**config.mk**
```make
export PLATFORM = asap7
export DESIGN_NAME = regfile_scoreboard_flat
export DESIGN_NICKNAME = d
export VERILOG_FILES = /design/src/rtl/regfile_scoreboard_if.sv /design/src/rtl/regfile_scoreboard.sv /design/src/flat_wrapper.sv
export SDC_FILE = /design/constraint.sdc
export NUM_CORES = 2
export LEC_CHECK = 0
export BUFFER_PORTS_ARGS = -buffer_cell BUFx2_ASAP7_75t_R
export CORE_ASPECT_RATIO = 2
export CORE_MARGIN = 0.5
export CORE_UTILIZATION = 30
export CORNER = TC
export DETAILED_ROUTE_END_ITERATION = 16
export MAX_ROUTING_LAYER = M5
export PLACE_DENSITY = 0.57
export SKIP_CTS_REPAIR_TIMING = 1
export SLEW_MARGIN = 20
export SYNTH_ARGS = -nofsm -noshare
export SYNTH_HDL_FRONTEND = slang
export SYNTH_SLANG_ARGS = --single-unit
```
**constraint.sdc**
```tcl
# times in ps, capacitances in fF
create_clock -name i_Clk -period 1106 [get_ports i_Clk]
set_clock_uncertainty 5 [all_clocks]
set_input_delay 221.2 -clock i_Clk [delete_from_list [all_inputs] [get_ports i_Clk]]
set_output_delay 221.2 -clock i_Clk [all_outputs]
set_load 2 [all_outputs]
```
**src/rtl/regfile_scoreboard_if.sv**
```systemverilog
// Purpose : register-file / scoreboard port bundle: writeback, reserve and two read ports.
// Latency : none of its own; plain wires between the driver and the register file.
// Backpres: none; every strobe is accepted on the edge at which it is presented.
//
// Ports (DUT view, slave modport):
//   i_wEnable/i_wAddr/i_wData  writeback strobe, index and data
//   i_Issue/i_IssueAddr        reserve strobe and destination index
//   i_rAddr_1/i_rAddr_2        combinational read indices
//   o_rData_1/o_rData_2        read data
//   o_rBusy_1/o_rBusy_2        read operand still pending
//   o_BusyCount/o_Full         number of reserved registers, all writable registers reserved
interface regfile_scoreboard_if #(
    parameter int XLEN  = 32,
    parameter int NREGS = 32
);
    localparam int AW = $clog2(NREGS);

    logic            i_wEnable;
    logic [AW-1:0]   i_wAddr;
    logic [XLEN-1:0] i_wData;
    logic            i_Issue;
    logic [AW-1:0]   i_IssueAddr;
    logic [AW-1:0]   i_rAddr_1;
    logic [AW-1:0]   i_rAddr_2;
    logic [XLEN-1:0] o_rData_1;
    logic [XLEN-1:0] o_rData_2;
    logic            o_rBusy_1;
    logic            o_rBusy_2;
    logic [AW:0]     o_BusyCount;
    logic            o_Full;

    // Pipeline / decode side: drives strobes and indices, consumes read results.
    modport master (
        output i_wEnable, i_wAddr, i_wData,
        output i_Issue, i_IssueAddr,
        output i_rAddr_1, i_rAddr_2,
        input  o_rData_1, o_rData_2,
        input  o_rBusy_1, o_rBusy_2,
        input  o_BusyCount, o_Full
    );

    // Register file side.
    modport slave (
        input  i_wEnable, i_wAddr, i_wData,
        input  i_Issue, i_IssueAddr,
        input  i_rAddr_1, i_rAddr_2,
        output o_rData_1, o_rData_2,
        output o_rBusy_1, o_rBusy_2,
        output o_BusyCount, o_Full
    );
endinterface

```
**src/rtl/regfile_scoreboard.sv**
```systemverilog
// Purpose : NREGS x XLEN register file (x0 hard-wired to zero) with a per-register busy scoreboard.
// Latency : reads are combinational (optionally forwarding a same-cycle writeback); state updates on i_Clk rise.
// Backpres: none; issue to an already-busy register, or while full, simply leaves it busy.
//
// Ports:
//   i_Clk    single rising-edge clock
//   i_Reset  asynchronous active-low reset; clears data, busy bits and the busy counter
//   bus      regfile_scoreboard_if.slave: writeback, reserve, two read ports, busy count, full flag
module regfile_scoreboard #(
    parameter int XLEN   = 32,
    parameter int NREGS  = 32,
    parameter int BYPASS = 1
) (
    input  logic                 i_Clk,
    input  logic                 i_Reset,
    regfile_scoreboard_if.slave  bus
);
    localparam int AW    = $clog2(NREGS);
    localparam int CW    = AW + 1;
    localparam bit BYP   = (BYPASS != 0);
    localparam logic [CW-1:0] FULL_CNT = CW'(NREGS - 1);

    // ------------------------------------------------------------------
    // State
    // ------------------------------------------------------------------
    logic [XLEN-1:0]  mem_q [NREGS];
    logic [NREGS-1:0] busy_q;
    logic [NREGS-1:0] busy_nxt;
    logic [CW-1:0]    busy_count_q;
    logic [CW-1:0]    busy_count_nxt;

    // ------------------------------------------------------------------
    // Qualified strobes: index 0 is never written nor reserved
    // ------------------------------------------------------------------
    logic wr_vld;
    logic iss_vld;
    logic same_idx;
    logic cnt_inc;
    logic cnt_dec;

    assign wr_vld   = bus.i_wEnable && (bus.i_wAddr != '0);
    assign iss_vld  = bus.i_Issue && (bus.i_IssueAddr != '0);
    assign same_idx = (bus.i_wAddr == bus.i_IssueAddr);

    // A reservation only adds to the count when the target bit was clear.
    // A writeback only subtracts when it clears a set bit and the same
    // index is not being re-reserved on this edge (issue wins the tie).
    assign cnt_inc = iss_vld && !busy_q[bus.i_IssueAddr];
    assign cnt_dec = wr_vld && busy_q[bus.i_wAddr] && !(iss_vld && same_idx);

    // ------------------------------------------------------------------
    // Next busy vector: clear on writeback first, then set on issue so a
    // same-index collision ends busy.
    // ------------------------------------------------------------------
    always_comb begin
        busy_nxt = busy_q;
        if (wr_vld) begin
            busy_nxt[bus.i_wAddr] = 1'b0;
        end
        if (iss_vld) begin
            busy_nxt[bus.i_IssueAddr] = 1'b1;
        end
        busy_nxt[0] = 1'b0;
    end

    always_comb begin
        busy_count_nxt = busy_count_q + CW'(cnt_inc) - CW'(cnt_dec);
    end

    // ------------------------------------------------------------------
    // Register file storage
    // ------------------------------------------------------------------
    always_ff @(posedge i_Clk or negedge i_Reset) begin
        if (!i_Reset) begin
            for (int i = 0; i < NREGS; i++) begin
                mem_q[i] <= '0;
            end
        end else if (wr_vld) begin
            mem_q[bus.i_wAddr] <= bus.i_wData;
        end
    end

    // ------------------------------------------------------------------
    // Scoreboard state: busy bits and their running population count.
    // The counter is kept alongside the vector so o_BusyCount and o_Full
    // come straight from a flop instead of a wide popcount tree.
    // ------------------------------------------------------------------
    always_ff @(posedge i_Clk or negedge i_Reset) begin
        if (!i_Reset) begin
            busy_q       <= '0;
            busy_count_q <= '0;
        end else begin
            busy_q       <= busy_nxt;
            busy_count_q <= busy_count_nxt;
        end
    end

    // ------------------------------------------------------------------
    // Read ports
    // ------------------------------------------------------------------
    // Forwarding is suppressed while reset is held so that reads return
    // zero regardless of what the writeback bus carries.
    logic fwd_1;
    logic fwd_2;

    assign fwd_1 = BYP && i_Reset && wr_vld && (bus.i_wAddr == bus.i_rAddr_1);
    assign fwd_2 = BYP && i_Reset && wr_vld && (bus.i_wAddr == bus.i_rAddr_2);

    always_comb begin
        bus.o_rData_1 = '0;
        bus.o_rBusy_1 = 1'b0;
        if (bus.i_rAddr_1 != '0) begin
            if (fwd_1) begin
                bus.o_rData_1 = bus.i_wData;
                bus.o_rBusy_1 = 1'b0;
            end else begin
                bus.o_rData_1 = mem_q[bus.i_rAddr_1];
                bus.o_rBusy_1 = busy_q[bus.i_rAddr_1];
            end
        end
    end

    always_comb begin
        bus.o_rData_2 = '0;
        bus.o_rBusy_2 = 1'b0;
        if (bus.i_rAddr_2 != '0) begin
            if (fwd_2) begin
                bus.o_rData_2 = bus.i_wData;
                bus.o_rBusy_2 = 1'b0;
            end else begin
                bus.o_rData_2 = mem_q[bus.i_rAddr_2];
                bus.o_rBusy_2 = busy_q[bus.i_rAddr_2];
            end
        end
    end

    // ------------------------------------------------------------------
    // Status
    // ------------------------------------------------------------------
    assign bus.o_BusyCount = busy_count_q;
    assign bus.o_Full      = (busy_count_q == FULL_CNT);
endmodule

```
**src/flat_wrapper.sv**
```systemverilog
// flat-port wrapper written by rule: the top's interface ports become plain ports
module regfile_scoreboard_flat 
#(
    parameter int XLEN   = 32,
    parameter int NREGS  = 32,
    parameter int BYPASS = 1
)
  (i_Clk, i_Reset, bus_i_wEnable, bus_i_wAddr, bus_i_wData, bus_i_Issue, bus_i_IssueAddr, bus_i_rAddr_1, bus_i_rAddr_2, bus_o_rData_1, bus_o_rData_2, bus_o_rBusy_1, bus_o_rBusy_2, bus_o_BusyCount, bus_o_Full);
  regfile_scoreboard_if #(.XLEN(XLEN), .NREGS(NREGS)) bus_i ();
  input  logic i_Clk;
  input  logic i_Reset;
  input wire logic [$bits(bus_i.i_wEnable)-1:0] bus_i_wEnable;
  input wire logic [$bits(bus_i.i_wAddr)-1:0] bus_i_wAddr;
  input wire logic [$bits(bus_i.i_wData)-1:0] bus_i_wData;
  input wire logic [$bits(bus_i.i_Issue)-1:0] bus_i_Issue;
  input wire logic [$bits(bus_i.i_IssueAddr)-1:0] bus_i_IssueAddr;
  input wire logic [$bits(bus_i.i_rAddr_1)-1:0] bus_i_rAddr_1;
  input wire logic [$bits(bus_i.i_rAddr_2)-1:0] bus_i_rAddr_2;
  output wire logic [$bits(bus_i.o_rData_1)-1:0] bus_o_rData_1;
  output wire logic [$bits(bus_i.o_rData_2)-1:0] bus_o_rData_2;
  output wire logic [$bits(bus_i.o_rBusy_1)-1:0] bus_o_rBusy_1;
  output wire logic [$bits(bus_i.o_rBusy_2)-1:0] bus_o_rBusy_2;
  output wire logic [$bits(bus_i.o_BusyCount)-1:0] bus_o_BusyCount;
  output wire logic [$bits(bus_i.o_Full)-1:0] bus_o_Full;
  assign bus_i.i_wEnable = bus_i_wEnable;
  assign bus_i.i_wAddr = bus_i_wAddr;
  assign bus_i.i_wData = bus_i_wData;
  assign bus_i.i_Issue = bus_i_Issue;
  assign bus_i.i_IssueAddr = bus_i_IssueAddr;
  assign bus_i.i_rAddr_1 = bus_i_rAddr_1;
  assign bus_i.i_rAddr_2 = bus_i_rAddr_2;
  assign bus_o_rData_1 = bus_i.o_rData_1;
  assign bus_o_rData_2 = bus_i.o_rData_2;
  assign bus_o_rBusy_1 = bus_i.o_rBusy_1;
  assign bus_o_rBusy_2 = bus_i.o_rBusy_2;
  assign bus_o_BusyCount = bus_i.o_BusyCount;
  assign bus_o_Full = bus_i.o_Full;
  regfile_scoreboard #(.XLEN(XLEN), .NREGS(NREGS), .BYPASS(BYPASS)) u_core (.i_Clk(i_Clk), .i_Reset(i_Reset), .bus(bus_i));
endmodule
```
Yosys cells after proc, flatten, opt, wreduce, memory -nomap -nowiden
Cells that the tools add are included.
{"block": "totals", "regBits": 1061, "latchBits": 0, "mem_bits_rw": 0, "romBits": 0, "output_inout_bits": 73, "word_cells": 105, "n_memories": 0}
{"block": "op_classes", "add_sub_neg": 2, "n_mul": 0, "n_div": 0, "order_cmp": 10, "n_eq_ne": 4, "shifts": 0, "n_mux": 31, "bitwise": 6, "n_reduce_logical": 18}
{"op": "$bwmux 1024", "n": 1}
{"op": "$mux 32", "n": 11}
{"op": "$bmux 32 s5", "n": 2}
{"op": "$demux 32 s5", "n": 1}
{"op": "$and 32x32->32", "n": 1}
{"op": "$not 32->32", "n": 1}
{"op": "$or 32x32->32", "n": 1}
{"op": "$lt 5x6->1 const B", "n": 4}
{"op": "$bmux 1 s5", "n": 4}
{"op": "$reduce_bool 5->1", "n": 4}
{"op": "$ge 6x6->1 const B", "n": 3}
{"op": "$not 5->6", "n": 3}
{"op": "$eq 5x5->1", "n": 3}
{"op": "$logic_and 1x1->1", "n": 12}
{"op": "$demux 1 s5", "n": 2}
{"op": "$ge 5x1->1 const B", "n": 2}
{"op": "$mux 1", "n": 10}
{"op": "$add 6x1->6", "n": 1}
{"op": "$eq 6x5->1 const B", "n": 1}
{"op": "$lt 6x1->1 const B", "n": 1}
{"op": "$sub 6x1->6", "n": 1}
{"op": "$logic_not 1->1", "n": 2}

Logic depth before layout (Yosys ltp)
{"block": "logic_depth", "word_depth": 9, "depth_mapped": 14, "mapped_depth_nobuf": 12}

Worst setup path before layout
OpenSTA, ideal clock, no wires.
{"block": "synth_timing", "kind": "in2out", "start": "in bus_i_wAddr[0]", "end": "out bus_o_rData_1[16]", "arrival_ps": 495.4, "required_time_ps": 879.8, "path_slack_ps": 384.4, "path_stages": 10, "path_buffers": 3, "cell_sequence": "BUFx3 > BUFx4f > NOR2x1 > AOI21x1 > NAND2x1 > OR4x1 > INVx2 > BUFx2 > AO21x1 > OA21x2"}
{"block": "synth_between", "elab_chain_cells": 6}
{"item": "start, declared", "line_no": "flat_wrapper.sv:13", "text": "input wire logic [$bits(bus_i.i_wAddr)-1:0] bus_i_wAddr;"}
{"item": "$reduce_bool 5->1", "line_no": "regfile_scoreboard.sv:41", "text": "assign wr_vld = bus.i_wEnable && (bus.i_wAddr != '0);"}
{"item": "$logic_and 1x1->1", "line_no": "regfile_scoreboard.sv:41"}
{"item": "$logic_and 1x1->1", "line_no": "regfile_scoreboard.sv:106", "text": "assign fwd_1 = BYP && i_Reset && wr_vld && (bus.i_wAddr == bus.i_rAddr_1);"}
{"item": "$logic_and 1x1->1 *", "line_no": "regfile_scoreboard.sv:106"}
{"item": "$mux 32 *", "line_no": "regfile_scoreboard.sv:113", "text": "if (fwd_1) begin"}
{"item": "$mux 32 *", "line_no": "regfile_scoreboard.sv:112", "text": "if (bus.i_rAddr_1 != '0) begin"}
{"item": "end, declared", "line_no": "flat_wrapper.sv:19", "text": "output wire logic [$bits(bus_i.o_rData_1)-1:0] bus_o_rData_1;"}
Mark *: on every way between the ends. The rest lies on a longest branch, timed or not.

Worst setup path in the final report
{"block": "layout_timing", "start": "in bus_i_rAddr_1[1]", "end": "out bus_o_rData_1[24]"}
{"block": "layout_between", "elab_chain_cells": 6}
{"item": "start, declared", "line_no": "flat_wrapper.sv:17", "text": "input wire logic [$bits(bus_i.i_rAddr_1)-1:0] bus_i_rAddr_1;"}
{"item": "$not 5->6 (not written as such)", "line_no": "regfile_scoreboard.sv:117", "text": "bus.o_rData_1 = mem_q[bus.i_rAddr_1];"}
{"item": "$bmux 32 s5", "line_no": "regfile_scoreboard.sv:117"}
{"item": "$mux 32 (not written as such) (2 in a row)", "line_no": "regfile_scoreboard.sv:117"}
{"item": "$mux 32", "line_no": "regfile_scoreboard.sv:113"}
{"item": "$mux 32 *", "line_no": "regfile_scoreboard.sv:112"}
Mark *: on every way between the ends. The rest lies on a longest branch, timed or not. The select of a mux whose other input is x is not followed.

==> impl_summary.log <==
[metrics] outcome: finished with violations
[metrics] violated checks: slew limit
[metrics] post-synthesis async set-or-reset flop share: 100%
[metrics] compound-gate portion of the synthesized area: 28.3%
[metrics] remaining antenna violation count: 0
[metrics] share of the core filled with cells: 32.3%
[metrics] clock latency on the worst-skew pair: 101 ps
[metrics] DR WL/cell: 3.61 um
[metrics] total design power: 3900 uW
[metrics] transition at the pin with the smallest max-transition slack: 355 ps
[metrics] die outline height: 81.6 um
[metrics] number of nets in the finished design: between 8k and 9k
[metrics] post-route cell area: 1050 sq um
[metrics] Cell Chain, Critical Path: BUFx8 -> BUFx24 -> BUFx10 -> BUFx24 -> OA211x2 -> OR3x1 -> OA211x2 -> OR3x1 -> AO21x1 -> OA21x2 -> BUFx2
[metrics] synthesis-to-finish area growth: 7.29%
[metrics] Slew HR: -11.1%
[metrics] row cnt: a little under 300
[metrics] Post-Syn Area: around 970 sq um
[metrics] synthesized flop and latch total: 1,029
[metrics] effective utilization at floorplan: between 30% and 40%
[metrics] sort of element at the start of the critical path: input port
[metrics] Root Buffer: BUFx16f_ASAP7_75t_R
[metrics] endpoint class of the critical path: primary output
[metrics] number of H-tree branching levels: 2
[metrics] total power divided by cell area: 3730 nW/um^2
[metrics] Max Root-Sink Buffers: 3
[metrics] setup repair after global routing missed its margin: no
[metrics] tightest hold margin: 56.5 ps
[metrics] arithmetic-cell share of the synthesized area counting full adders, half adders and majority gates: less than 1%
[metrics] number of setup violations in the final report: 0
[metrics] number of detailed-routing iterations run before antenna repair: 6
[metrics] pin count of the biggest net entering global routing: between 100 and 150
[metrics] # DRC: 0
[metrics] leakage power summed over all cells: 0.672 uW
[metrics] Die Outline Area: around 3400 sq um
[metrics] Port Buf Inserts: 128
[metrics] post-synthesis share of cell area spent on xor and xnor gates: 0.363%
[metrics] first element of the critical path: bus_i_rAddr_1[1]
[metrics] minimum clock period after layout: 964 ps
[metrics] Max stage delay on crit path: between 70 and 80 ps
[metrics] area share of and/or/nand/nor cells after synthesis: 22.7%
[metrics] Detail Placement HPWL: approximately 19 mm
[metrics] Yosys warning count: 1
[metrics] CP top delay family: buffers and inverters
[metrics] number of unique standard cell types used by synthesis: 39
[metrics] main combinational cell family by area after synthesis: compound AO/OA/AOI/OAI gates
[metrics] CTS tree: done
[metrics] count of mapped cells out of synthesis: 7,644
[metrics] area share of the largest cell type after synthesis: between 40% and 50%
[metrics] Final Routed Wirelength: 32.6 mm
[metrics] Inserted Diodes: 0
[metrics] Final period util: 87.2%
[metrics] fmax: between 1000 and 1500 MHz
[metrics] hold path startpoint: u_core.bus.o_BusyCount[5]$_DFF_PN0_
[metrics] TritonCTS Buffers: 58
[metrics] overall overflow remaining after global route: 0
[metrics] share of cells above drive strength 1: 21.1%
[metrics] count of pins over their slew limit: 45
[metrics] Via-to-Cell Ratio: 8.68
[metrics] flip-flop cell with the highest count after synthesis: DFFASRHQNx1_ASAP7_75t_R
[metrics] min-delay worst type: reg -> reg
[metrics] dpl cell area: 1010 sq um
[metrics] total vias in the final route: 78.4k
[metrics] per-instance average area after synthesis: 0.128 sq um
[metrics] data required time of the critical path: 880 ps
[metrics] area of the placeable core: 3240 sq um
[metrics] weighted congestion reported at the end of routability-driven placement: 0.632
[metrics] CTS sink count: 1,029
[metrics] critical-path cell with the highest stage delay: BUFx10_ASAP7_75t_R
[metrics] number of global-route vias before repair: approximately 64k
[metrics] Critical path buffers and inverters: 5
[metrics] Die X-Extent: 41.3 um
[metrics] final-layout setup total negative slack: 0 ps
[metrics] top-level I/O count: 129
[metrics] launch point of the worst reg-to-reg path: u_core.busy_q[10]$_DFF_PN0_
[metrics] Worst VDD drop: roughly 1.8 mV
[metrics] Seq/Total Area, Yosys: roughly two fifths
[metrics] first-pass GRT wire length: 44.8 mm
[metrics] overall routing resource usage: 14.5%
[metrics] cell types with the largest area share after synthesis: DFFASRHQNx1_ASAP7_75t_R 40%, AO21x1_ASAP7_75t_R 12%, OA211x2_ASAP7_75t_R 11%, NOR2x1_ASAP7_75t_R 8.7%, NAND2x1_ASAP7_75t_R 8.0%
[metrics] arrival time of data at the critical path endpoint: roughly 740 ps
[metrics] final number of hold-violating endpoints: 0
[metrics] clock-pin slew of the registers on the worst-case setup and hold paths: between 15 and 20 ps
[metrics] kind of critical path: in -> out
[metrics] Max-cap violations: 0
[metrics] worst-path fanout max: 63
[metrics] post-synthesis cell type with the largest combined area: DFFASRHQNx1_ASAP7_75t_R
[metrics] drt first-iter violations: 2,406
-- placed cells by master, fill, tap and decap left out, types with 26 or more instances in the layout --
master	n
AND2x2_ASAP7_75t_R	169
AND3x1_ASAP7_75t_R	123
AND4x1_ASAP7_75t_R	32
AO21x1_ASAP7_75t_R	1381
AO221x1_ASAP7_75t_R	33
BUFx2_ASAP7_75t_R	126
BUFx24_ASAP7_75t_R	61
BUFx3_ASAP7_75t_R	93
BUFx6f_ASAP7_75t_R	55
DFFASRHQNx1_ASAP7_75t_R	1029
INVx1_ASAP7_75t_R	573
NAND2x1_ASAP7_75t_R	893
NOR2x1_ASAP7_75t_R	973
OA211x2_ASAP7_75t_R	911
OA21x2_ASAP7_75t_R	198
OA33x2_ASAP7_75t_R	26
OAI21x1_ASAP7_75t_R	92
OAI22x1_ASAP7_75t_R	27
OR3x1_ASAP7_75t_R	272
TIEHIx1_ASAP7_75t_R	1029
-- cells in the mapped netlist (13+ instances only) --
cell,number
OA211x2_ASAP7_75t_R,911
OA21x2_ASAP7_75t_R,198
NAND2x1_ASAP7_75t_R,893
BUFx2_ASAP7_75t_R,727
OR2x2_ASAP7_75t_R,17
AND4x1_ASAP7_75t_R,32
AO21x1_ASAP7_75t_R,1381
AND3x1_ASAP7_75t_R,123
OA33x2_ASAP7_75t_R,26
AND2x2_ASAP7_75t_R,169
AOI21x1_ASAP7_75t_R,20
AO221x1_ASAP7_75t_R,33
XOR2x2_ASAP7_75t_R,13
NOR2x1_ASAP7_75t_R,973
DFFASRHQNx1_ASAP7_75t_R,1029
OR3x1_ASAP7_75t_R,272
OAI22x1_ASAP7_75t_R,27
OR4x1_ASAP7_75t_R,22
BUFx3_ASAP7_75t_R,51
INVx1_ASAP7_75t_R,583
OAI21x1_ASAP7_75t_R,92
-- state kept, by name (all words and copies together) (netlist names) --
register and cells:
u_core.bus.o_BusyCount 6, u_core.busy_q 31, u_core.mem_q 992
-- stage by stage --
step / setup slack (ps) / std cells
2_1_floorplan: 384 / 8672
3_3_place_gp: 202 / 8912
3_5_place_dp: 202 / 8916
4_1_cts: 201 / 9023
5_1_grt: 148 / 9028
6_report: 142 / 9028
-- logic make-up after synthesis --
kind of cell | count (synthesis)
AOI/OAI and AO/OA | 2711
buffers and inverters | 1369
DFF | 1029
and+or+nand+nor | 2511
other | 1
adders and majority gates | 1
xor gates and xnor gates | 22
-- metal layers --
layer	wire length (um)	vias up	global-route usage, %
M1	-	26100	-
M2	11900	45800	27.2
M3	16300	6115	23.8
M4	3870	302	1.93
M5	448	0	1.01
M6	0	0	-
M7	0	-	-
-- report_power, final --
part           total (uW)  switching (uW)  internal, uW
Combinational        1210             556           652
Clock                1050             417           632
Sequential           1640             277          1360
-- final timing paths --
path                            cells after the start                             endpoint  slack (ps)
worst max-delay path                               11                    bus_o_rData_1[24]         142
worst min-delay path                                1  u_core.bus.o_BusyCount[5]$_DFF_PN0_          56
worst max register to register                     12  u_core.bus.o_BusyCount[4]$_DFF_PN0_         609
worst min register to register                      1  u_core.bus.o_BusyCount[5]$_DFF_PN0_          56
max in group asynchronous                           5        u_core.mem_q[523]$_DFFE_PN0P_         514
min in group asynchronous                           1        u_core.mem_q[330]$_DFFE_PN0P_         118
-- worst register-to-register path, stage delays in order, from the launching register on --
cell,delay (ps)
DFFASRHQNx1_ASAP7_75t_R,86
NOR2x1_ASAP7_75t_R,19
AO21x1_ASAP7_75t_R,26
AO32x1_ASAP7_75t_R,31
OR5x1_ASAP7_75t_R,47
OA211x2_ASAP7_75t_R,50
XNOR2x2_ASAP7_75t_R,49
AND2x2_ASAP7_75t_R,23
FAx1_ASAP7_75t_R,37
AND4x1_ASAP7_75t_R,40
INVx1_ASAP7_75t_R,8
AND2x2_ASAP7_75t_R,21
XNOR2x2_ASAP7_75t_R,28
-- area by class of cell --
class / count / area (sq um)
Tap cell: 746 / 21.8
Sequential cell: 1029 / 390
Timing Repair Buffer: 288 / 30.1
Clock inverter: 14 / 1.22
Clock buffer: 93 / 31.3
Fill cell: 15000 / 2190
Multi-Input combinational cell: 5245 / 500
Inverter: 584 / 25.9
Tie cell: 1029 / 45.0
(Power assumes the default switching activity.)
